--- src/rtl/comb_lut_pkg.sv ---
// Shared types and helpers for the comb_lut_array slice.
//   state_e  : sweep engine FSM state (StIdle, StSweep)
//   DefNIn   : default input vector width
//   DefNOut  : default number of output functions
//   tbl_w()  : truth-table width for a given input width (2^n_in)
//   fn_w()   : width of the table-select field (at least 1 bit)
//   idx_w()  : sweep index width; one spare bit so the terminal count never wraps
package comb_lut_pkg;

  localparam int unsigned DefNIn  = 4;
  localparam int unsigned DefNOut = 3;

  typedef enum logic [0:0] {
    StIdle  = 1'b0,
    StSweep = 1'b1
  } state_e;

  function automatic int unsigned tbl_w(input int unsigned n_in);
    return 32'd1 << n_in;
  endfunction

  function automatic int unsigned fn_w(input int unsigned n_out);
    return (n_out > 1) ? $clog2(n_out) : 1;
  endfunction

  function automatic int unsigned idx_w(input int unsigned n_in);
    return n_in + 1;
  endfunction

endpackage

--- src/rtl/comb_lut_sweep_ctr.sv ---
// Sweep engine: walks index 0..2^N_IN-1, holding each index for DWELL cycles.
// Ports:
//   clk, rst  : clock, asynchronous active-high reset
//   start_i   : start request (only honoured while idle)
//   busy_o    : high while sweeping
//   idx_o     : index currently presented
//   first_o   : current cycle is the first dwell cycle of idx_o
//   last_o    : current cycle is the final dwell cycle of the final index
module comb_lut_sweep_ctr
  import comb_lut_pkg::*;
#(
  parameter int unsigned N_IN  = DefNIn,
  parameter int unsigned DWELL = 1
) (
  input  logic            clk,
  input  logic            rst,
  input  logic            start_i,
  output logic            busy_o,
  output logic [N_IN-1:0] idx_o,
  output logic            first_o,
  output logic            last_o
);

  localparam int unsigned IdxW = idx_w(N_IN);
  localparam int unsigned DwW  = (DWELL > 1) ? $clog2(DWELL) : 1;

  localparam logic [IdxW-1:0] LastIdx   = {1'b0, {N_IN{1'b1}}};
  localparam logic [DwW-1:0]  LastDwell = DwW'(DWELL - 1);

  state_e          state_q, state_d;
  logic [IdxW-1:0] idx_q, idx_d;
  logic [DwW-1:0]  dwell_q, dwell_d;

  always_comb begin
    state_d = state_q;
    idx_d   = idx_q;
    dwell_d = dwell_q;
    last_o  = 1'b0;
    unique case (state_q)
      StIdle: begin
        if (start_i) begin
          state_d = StSweep;
          idx_d   = '0;
          dwell_d = '0;
        end
      end
      StSweep: begin
        if (dwell_q == LastDwell) begin
          dwell_d = '0;
          if (idx_q == LastIdx) begin
            state_d = StIdle;
            idx_d   = '0;
            last_o  = 1'b1;
          end else begin
            idx_d = idx_q + 1'b1;
          end
        end else begin
          dwell_d = dwell_q + 1'b1;
        end
      end
      default: state_d = StIdle;
    endcase
  end

  always_ff @(posedge clk or posedge rst) begin
    if (rst) begin
      state_q <= StIdle;
      idx_q   <= '0;
      dwell_q <= '0;
    end else begin
      state_q <= state_d;
      idx_q   <= idx_d;
      dwell_q <= dwell_d;
    end
  end

  assign busy_o  = (state_q == StSweep);
  assign idx_o   = idx_q[N_IN-1:0];
  assign first_o = busy_o && (dwell_q == '0);

endmodule

--- src/rtl/comb_lut_array.sv ---
// Array of N_OUT runtime-loadable truth tables over an N_IN-bit input, evaluated
// with a 1-cycle registered valid/ready path, plus a self-characterisation sweep.
// Optional build macro: COMB_LUT_ARRAY_PARITY_EN adds out_par = ^out_f.
// Ports:
//   clk, rst              : clock, asynchronous active-high reset
//   cfg_we/cfg_fn/cfg_data: table write (cfg_fn >= N_OUT ignored)
//   in_valid/in_a/in_ready: evaluation request handshake
//   sweep_start/busy/done : sweep control and status
//   out_valid/out_a/out_f : registered result (out_f[k] = table[k][out_a])
//   out_par               : (parity build only) XOR of out_f
module comb_lut_array
  import comb_lut_pkg::*;
#(
  parameter int unsigned N_IN  = DefNIn,
  parameter int unsigned N_OUT = DefNOut,
  parameter int unsigned DWELL = 1
) (
  input  logic                     clk,
  input  logic                     rst,
  input  logic                     cfg_we,
  input  logic [fn_w(N_OUT)-1:0]   cfg_fn,
  input  logic [tbl_w(N_IN)-1:0]   cfg_data,
  input  logic                     in_valid,
  input  logic [N_IN-1:0]          in_a,
  output logic                     in_ready,
  input  logic                     sweep_start,
  output logic                     sweep_busy,
  output logic                     sweep_done,
  output logic                     out_valid,
  output logic [N_IN-1:0]          out_a,
  output logic [N_OUT-1:0]         out_f
`ifdef COMB_LUT_ARRAY_PARITY_EN
  ,
  output logic                     out_par
`endif
);

  localparam int unsigned TblW = tbl_w(N_IN);

  logic [TblW-1:0]  tbl_q [N_OUT];
  logic             fn_ok;
  logic             busy;
  logic [N_IN-1:0]  sweep_idx;
  logic             sweep_first;
  logic             sweep_last;
  logic             accept;
  logic             fire;
  logic [N_IN-1:0]  sel_a;
  logic [N_OUT-1:0] lut_f;

  logic             out_valid_q;
  logic [N_IN-1:0]  out_a_q;
  logic [N_OUT-1:0] out_f_q;
  logic             sweep_done_q;

  comb_lut_sweep_ctr #(
    .N_IN  (N_IN),
    .DWELL (DWELL)
  ) u_sweep_ctr (
    .clk     (clk),
    .rst     (rst),
    .start_i (sweep_start),
    .busy_o  (busy),
    .idx_o   (sweep_idx),
    .first_o (sweep_first),
    .last_o  (sweep_last)
  );

  assign fn_ok    = (32'(cfg_fn) < N_OUT);
  assign in_ready = ~busy;
  // A same-cycle sweep_start wins over an evaluation request.
  assign accept   = in_valid && in_ready && !sweep_start;
  assign fire     = accept || sweep_first;
  assign sel_a    = busy ? sweep_idx : in_a;

  // Reads the registered tables, so a same-cycle write is not yet visible.
  always_comb begin
    lut_f = '0;
    for (int k = 0; k < N_OUT; k++) begin
      lut_f[k] = tbl_q[k][sel_a];
    end
  end

  always_ff @(posedge clk or posedge rst) begin
    if (rst) begin
      for (int k = 0; k < N_OUT; k++) begin
        tbl_q[k] <= '0;
      end
    end else if (cfg_we && fn_ok) begin
      tbl_q[cfg_fn] <= cfg_data;
    end
  end

  // The done pulse marks the end of the last index's dwell, so a full sweep
  // spans exactly 2^N_IN*DWELL cycles from start to done.
  always_ff @(posedge clk or posedge rst) begin
    if (rst) begin
      out_valid_q  <= 1'b0;
      out_a_q      <= '0;
      out_f_q      <= '0;
      sweep_done_q <= 1'b0;
    end else begin
      out_valid_q  <= fire;
      sweep_done_q <= sweep_last;
      if (fire) begin
        out_a_q <= sel_a;
        out_f_q <= lut_f;
      end
    end
  end

`ifdef COMB_LUT_ARRAY_PARITY_EN
  logic par_q;

  always_ff @(posedge clk or posedge rst) begin
    if (rst) begin
      par_q <= 1'b0;
    end else if (fire) begin
      par_q <= ^lut_f;
    end
  end

  assign out_par = par_q;
`endif

  assign out_valid  = out_valid_q;
  assign out_a      = out_a_q;
  assign out_f      = out_f_q;
  assign sweep_done = sweep_done_q;
  assign sweep_busy = busy;

endmodule

--- config.mk ---
export PLATFORM = asap7
export DESIGN_NAME = comb_lut_array
export DESIGN_NICKNAME = d
export VERILOG_FILES = /design/src/rtl/comb_lut_pkg.sv /design/src/rtl/comb_lut_sweep_ctr.sv /design/src/rtl/comb_lut_array.sv
export SDC_FILE = /design/constraint.sdc
export NUM_CORES = 1
export LEC_CHECK = 0
export ABC_AREA = 1
export CAP_MARGIN = 20
export CORE_MARGIN = 1.5
export CORE_UTILIZATION = 63
export CORNER = BC
export CTS_CLUSTER_SIZE = 8
export DETAILED_ROUTE_END_ITERATION = 12
export DONT_BUFFER_PORTS = 1
export PLACE_DENSITY_LB_ADDON = 0.3
export SYNTH_ARGS = -nofsm -noshare
export SYNTH_HDL_FRONTEND = slang
export SYNTH_HIERARCHICAL = 1
export SYNTH_MINIMUM_KEEP_SIZE = 0
export SYNTH_SLANG_ARGS = --single-unit
--- constraint.sdc ---
# times in ps, capacitances in fF
create_clock -name clk -period 282 [get_ports clk]
set_input_delay 56.4 -clock clk [delete_from_list [all_inputs] [get_ports clk]]
set_output_delay 56.4 -clock clk [all_outputs]
set_load 2 [all_outputs]
==> results of run 1 <==
[path summary, 6_finish.rpt]
check	slack, ps	cells past startpoint	start	endpoint
max	41	9	u_sweep_ctr/busy_o	out_f[0]
min	11	1	cfg_data[12]	tbl_q[12]
max reg2reg	41	9	u_sweep_ctr/busy_o	out_f[0]
min reg2reg	37	1	u_sweep_ctr/idx_q[4]	u_sweep_ctr/idx_q[4]
max in group asynchronous	205	2	rst	out_valid
min in group asynchronous	14	2	rst	u_sweep_ctr/idx_q[0]
[cell type report]
cell class | count | area, µm² | area share
Clock buffer | 14 | 1.39 | 0.0239
Clock inverter | 2 | 0.146 | 0.00251
Inverter | 71 | 3.27 | 0.0562
Multi-Input combinational cell | 241 | 24.1 | 0.414
Sequential cell | 63 | 23.9 | 0.411
Tap cell | 66 | 1.92 | 0.0331
Tie cell | 63 | 2.76 | 0.0475
Timing Repair Buffer | 7 | 0.656 | 0.0113
[through the flow]
stage | setup slack, ps | cells | util
2_1_floorplan | 75.8 | 462 | -
3_3_place_gp | 50.9 | 510 | 0.690
3_5_place_dp | 46.6 | 510 | 0.690
4_1_cts | 42.4 | 526 | 0.709
5_1_grt | 31.1 | 527 | 0.710
6_report | 40.8 | 527 | 0.710
[metal layers]
layer	track usage	vias up	wire, µm
M4	0.0303	33	90
M7	0	-	0
M5	0.0260	0	32
M2	0.183	1831	343
M1	-	1299	-
M6	0	0	0
M3	0.145	197	430
[power by group through the flow]
stage / combinational [mW] / sequential (mW) / clock, mW
global route: 0.927 / 0.466 / 0.243
floorplan: 0.898 / 0.466 / 0
detailed placement: 0.882 / 0.471 / 0
global placement: 0.871 / 0.470 / 0
CTS: 0.884 / 0.462 / 0.231
finish: 0.884 / 0.462 / 0.230
[logic make-up (layout without fill, tap and decap cells)]
group,count (synthesis),count (layout)
DFF,63,63
other,2,63
and+or+nand+nor,110,110
xor gates and xnor gates,2,2
buffers and inverters,95,94
AOI/OAI and AO/OA,129,129
[synth_stat cells]
master,instances
OA21x2,20
INVx3,2
OAI22x1,1
AO21x1,47
NAND2x2,6
NOR2x2,1
NAND3x1,4
OAI21x1,27
INVx1,64
BUFx3,4
INVx2,4
XOR2x2,1
BUFx6f,4
BUFx2,14
AND3x1,9
NAND2x1,34
XNOR2x2,1
AOI21x1,34
BUFx12f,2
NOR2x1,49
DFFASRHQNx1,63
INVx4,1
TIEHIx1,2
AND2x2,7
[state kept, by name, indices dropped and copies added, names as in the netlist]
| name | cells |
|---|---|
| u_sweep_ctr/idx_q | 5 |
| tbl_q | 48 |
| sweep_done | 1 |
| u_sweep_ctr/busy_o | 1 |
| out_valid | 1 |
| out_f | 3 |
| out_a | 4 |
[repair_timing]
action,4_1_cts,5_1_grt
hold buffers,0,1
endpoints found under the hold margin,0,6
setup endpoints to repair,0,0
==> flow_summary_export.csv, run 1 <==
group,metric,value,unit
route,route.antenna.remaining_nets,0,
synthesis,synth_comb_area_leader,"compound AO/OA/AOI/OAI gates",
die,ios,38,
layout,fillers,455,
placed_design,placed_area,56.5,µm²
clock_network,htreeDepth,3,
synthesis,synth_compound_area_frac,0.249,
timing,rsz0062_at_grt,"false",
critical_path,cpPeakStageDelay,63,ps
synthesis,yosysTopAreaCellShare,0.444,
die,rows,33,
timing,hold_ws,11.0,ps
min_path,hold_path_class,"input port to flop",
critical_path,crit_top_cell,"AOI21x1",
synthesis,ys_ff_latch,63,
timing,skew,3.56,ps
power_and_ir_drop,power,1.58,mW
synthesis,postSynthCellCount,401,
power_and_ir_drop,clockPowerShare,0.146,
synthesis,synthesis.area,53.8,µm²
status,outcome,"finished, final reports clean",
power_and_ir_drop,combPwrFrac,0.561,
synthesis,synthTopCellsByArea,"DFFASRHQNx1 (44%), NOR2x1 (8.0%), AO21x1 (7.6%), AOI21x1 (7.4%), OAI21x1 (5.9%)",
timing,period_share,0.855,
grt,grt_usage,0.0781,
clock_network,cts_sinks,63,
critical_path,crit_required,314,ps
grt,grt_max_degree,58,
die,die_w,12.2,µm
die,dieArea,150,µm²
synthesis,synth-simple-area-share,0.192,
critical_path,crit_path_end_kind,"flop",
power_and_ir_drop,seq_power_share,0.293,
critical_path,crit_slowest_cell,"DFFASRHQNx1",
placed_design,gp_congestion,0.552,
die,core-area,81.8,µm²
route,wl_per_cell,1.70,µm
critical_path,path_delay_family,"compound AO/OA/AOI/OAI gates",
synthesis,synth_xor_area_frac,0.00597,
clock_network,cts_tree,"done",
route,drt-total-wl,896,µm
route,remaining_drc_errors,0,
power_and_ir_drop,switching_share,0.466,
route,vias,3360,
synthesis,yosys_warnings,33,
clock_network,numCtsBuffers,9,
critical_path,arrival,273,ps
clock_network,clockBufferDepth,2,
clock_network,clk_pin_slew_worst_paths,24,ps
layout,fin_area,58.1,µm²
clock_network,post_cts_resized,0,
timing,worst_slew_pin_slew,185,ps
layout,nets,483,
power_and_ir_drop,pwr_density_cell,27100,mW/mm²
route,dr.pass1.iters,4,
timing,setup_viol,0,
grt,grt_overflow,0,
critical_path,cp_max_fo,13,
clock_network,clock_latency,46,ps
layout,mostFrequentLayoutCells,"INVx1 (64), DFFASRHQNx1 (63), TIEHIx1 (63)",
synthesis,syn-mean-instance-area,0.134,µm²
synthesis,yosysSeqAreaShare,0.444,
critical_path,critPathKind,"flop to flop",
critical_path,worstPathCellList,"INVx4, NAND2x1, OAI21x1, BUFx6f, AOI21x1, NAND2x1, NAND3x1, AOI21x1, AOI21x1",
layout,synthToLayoutAreaGrowth,8.00,%
critical_path,startpoint_type,"flop",
critical_path,path_buf_inv,2,
power_and_ir_drop,ir_worst_vdd,0.0107,V
timing,setup_tns,0,ps
timing,finalHoldViolations,0,
layout,antenna-diode-count,0,
synthesis,yosysUniqueCellTypes,24,
die,die_h,12.2,µm
synthesis,synthAdderAreaFrac,0,
power_and_ir_drop,leakagePower,25.3,nW
power_and_ir_drop,intPower,0.841,mW
clock_network,postCtsSetupBuffers,0,
route,drt-initial-drc-count,101,
layout,layout_commonest_cell,"INVx1",
placed_design,io_buffers,0,
synthesis,synth_top_area_cell,"DFFASRHQNx1",
route,via_per_inst,6.38,
grt,grt_pass1_vias,3228,
placed_design,hpwl,668,µm
grt,grt_pass1_wl,1.52,mm
job,drv_cap,0,
timing,maxSlewHeadroom,0.423,
clock_network,cts_root_buf,"BUFx2",
timing,slew_viol_final,0,
die,start_util,0.657,
layout,drive_gt1_frac,0.143,
power_and_ir_drop,p_switching,0.734,mW
timing,max_freq,4150,MHz
timing,finalCriticalPeriod,241,ps
No activity file was read; power rests on OpenSTA's default activity.
==> inputs of run 2 (changes only) <==
Settings changed: CELL_PAD_IN_SITES_DETAIL_PLACEMENT set to 1, CELL_PAD_IN_SITES_GLOBAL_PLACEMENT set to 2, CORE_UTILIZATION 63 to 42.
==> flow_summary_export.csv, run 2 (synthesized netlist as in run 1, its figures left out) <==
group,metric,value,unit
timing,period_share,0.843,
layout,synthToLayoutAreaGrowth,9.06,%
clock_network,cts_hold_buf,0,
critical_path,cpPeakStageDelay,61,ps
critical_path,critPathKind,"flop to flop",
placed_design,dpl.cell_count,526,
critical_path,crit_required,313,ps
layout,antenna-diode-count,0,
die,core-area,125,µm²
die,dieArea,205,µm²
clock_network,clockBufferDepth,2,
power_and_ir_drop,combPwrFrac,0.551,
clock_network,numCtsBuffers,9,
timing,hold_ws,4.27,ps
critical_path,crit_path_end_kind,"flop",
route,wl_per_cell,1.85,µm
status,outcome,"finished, final reports clean",
critical_path,startpoint_type,"flop",
die,die_w,14.3,µm
route,drt-initial-drc-count,78,
clock_network,postCtsSetupBuffers,0,
critical_path,r2r-end,"out_f[2]",
power_and_ir_drop,seq_power_share,0.291,
grt,grt_overflow,0,
power_and_ir_drop,intPower,0.872,mW
power_and_ir_drop,power,1.60,mW
critical_path,arrival,269,ps
critical_path,endpoint,"out_f[2]",
power_and_ir_drop,switching_share,0.455,
power_and_ir_drop,p_switching,0.728,mW
timing,maxSlewHeadroom,0.590,
timing,rsz0062_at_grt,"false",
placed_design,io_buffers,0,
route,remaining_drc_errors,0,
job,drv_cap,0,
route,route.antenna.remaining_nets,0,
layout,fin_cells,540,
route,via_per_inst,6.13,
timing,skew,2.49,ps
clock_network,clk_pin_slew_worst_paths,15,ps
critical_path,crit_slowest_cell,"DFFASRHQNx1",
route,dr.pass1.iters,4,
critical_path,crit_top_cell,"AOI21x1",
die,ios,38,
layout,utilization,0.469,
critical_path,path_delay_family,"buffers and inverters",
placed_design,gp_congestion,0.539,
critical_path,worstPathCellList,"INVx4, BUFx3, NAND2x2, OA21x2, INVx2, NAND3x1, AOI21x1, AOI21x1",
timing,finalHoldViolations,0,
grt,grt_max_degree,58,
power_and_ir_drop,clockPowerShare,0.158,
power_and_ir_drop,ir_worst_vdd,0.0145,V
critical_path,worstReg2RegStart,"u_sweep_ctr/busy_o",
grt,grt_pass1_vias,3269,
clock_network,post_cts_resized,0,
layout,mostFrequentLayoutCells,"INVx1 (64), DFFASRHQNx1 (63), TIEHIx1 (63)",
timing,max_freq,4210,MHz
timing,finalCriticalPeriod,238,ps
placed_design,hpwl,749,µm
clock_network,clock_latency,46,ps
min_path,hold_path_class,"input port to asynchronous set/reset pin",
grt,grt_pass1_wl,1.65,mm
clock_network,cts_sinks,63,
timing,slew_viol_final,0,
clock_network,cts_tree,"done",
die,die_h,14.3,µm
layout,regMostFlops,"tbl_q",
timing,setup_tns,0,ps
route,drt-total-wl,999,µm
critical_path,rr_worst_depth,8,
critical_path,worst-path-stages,8,
clock_network,htreeDepth,3,
die,start_util,0.430,
layout,nets,482,
power_and_ir_drop,leakagePower,25.6,nW
die,rows,41,
layout,largest_reg_flops,48,
power_and_ir_drop,pwr_density_cell,27300,mW/mm²
layout,drive_gt1_frac,0.138,
timing,worst_slew_pin_slew,131,ps
layout,layout_commonest_cell,"INVx1",
critical_path,r2r_setup_slack,44,ps
timing,setup_viol,0,
critical_path,path_buf_inv,3,
critical_path,cp_max_fo,9,
critical_path,worstSetupStartpoint,"u_sweep_ctr/busy_o",
grt,grt_usage,0.0621,
clock_network,cts_root_buf,"BUFx4",
route,vias,3308,
run 2: cell count changes in the layout (fill, tap and decap cells not counted), sizes merged:
cell / previous run / this run
BUF: 21 / 20
INV: 73 / 71
run 2: area by class of cell:
type                    instances  area, µm²
multi-input cells             241       24.1
repair buffers                  6      0.642
well taps                      82       2.39
clock buffers                  14       1.65
flip-flops and latches         63       23.9
tie cells                      63       2.76
fillers                       837       66.3
inverters                      71       3.27
run 2: power groups by stage:
| stage | clock network [mW] | logic (mW) | registers [mW] |
|---|---|---|---|
| 2_1_floorplan | 0 | 0.898 | 0.466 |
| 3_3_place_gp | 0 | 0.882 | 0.472 |
| 3_5_place_dp | 0 | 0.891 | 0.474 |
| 4_1_cts | 0.257 | 0.892 | 0.466 |
| 5_1_grt | 0.267 | 0.932 | 0.470 |
| 6_report | 0.253 | 0.883 | 0.465 |
run 2: worst min path at each step:
stage / start / end / slack (ps) / cells past startpoint
floorplan: u_sweep_ctr/idx_q[4] / u_sweep_ctr/idx_q[4] / 35 / 1
global placement: u_sweep_ctr/idx_q[4] / u_sweep_ctr/idx_q[4] / 36 / 1
detailed placement: u_sweep_ctr/idx_q[4] / u_sweep_ctr/idx_q[4] / 38 / 1
CTS: rst / u_sweep_ctr/idx_q[2] / 4 / 1
global route: rst / u_sweep_ctr/idx_q[0] / 3 / 1
finish: rst / u_sweep_ctr/idx_q[2] / 4 / 1
run 2: metal layers:
metal  global-route usage  vias up  wire length (µm)
M5                 0.0240        0                33
M6                      0        0                 0
M7                      0        -                 0
M1                      -     1295                 -
M3                  0.113      132               448
M2                  0.150     1859               447
M4                 0.0198       22                69
run 2: stage by stage:
step / instance area, µm² / setup slack [ps]
6_report: 58.6 / 44.2
2_1_floorplan: 56.4 / 75.8
3_3_place_gp: 57.0 / 53.3
5_1_grt: 58.6 / 36.2
3_5_place_dp: 57.0 / 49.4
4_1_cts: 58.6 / 46.5
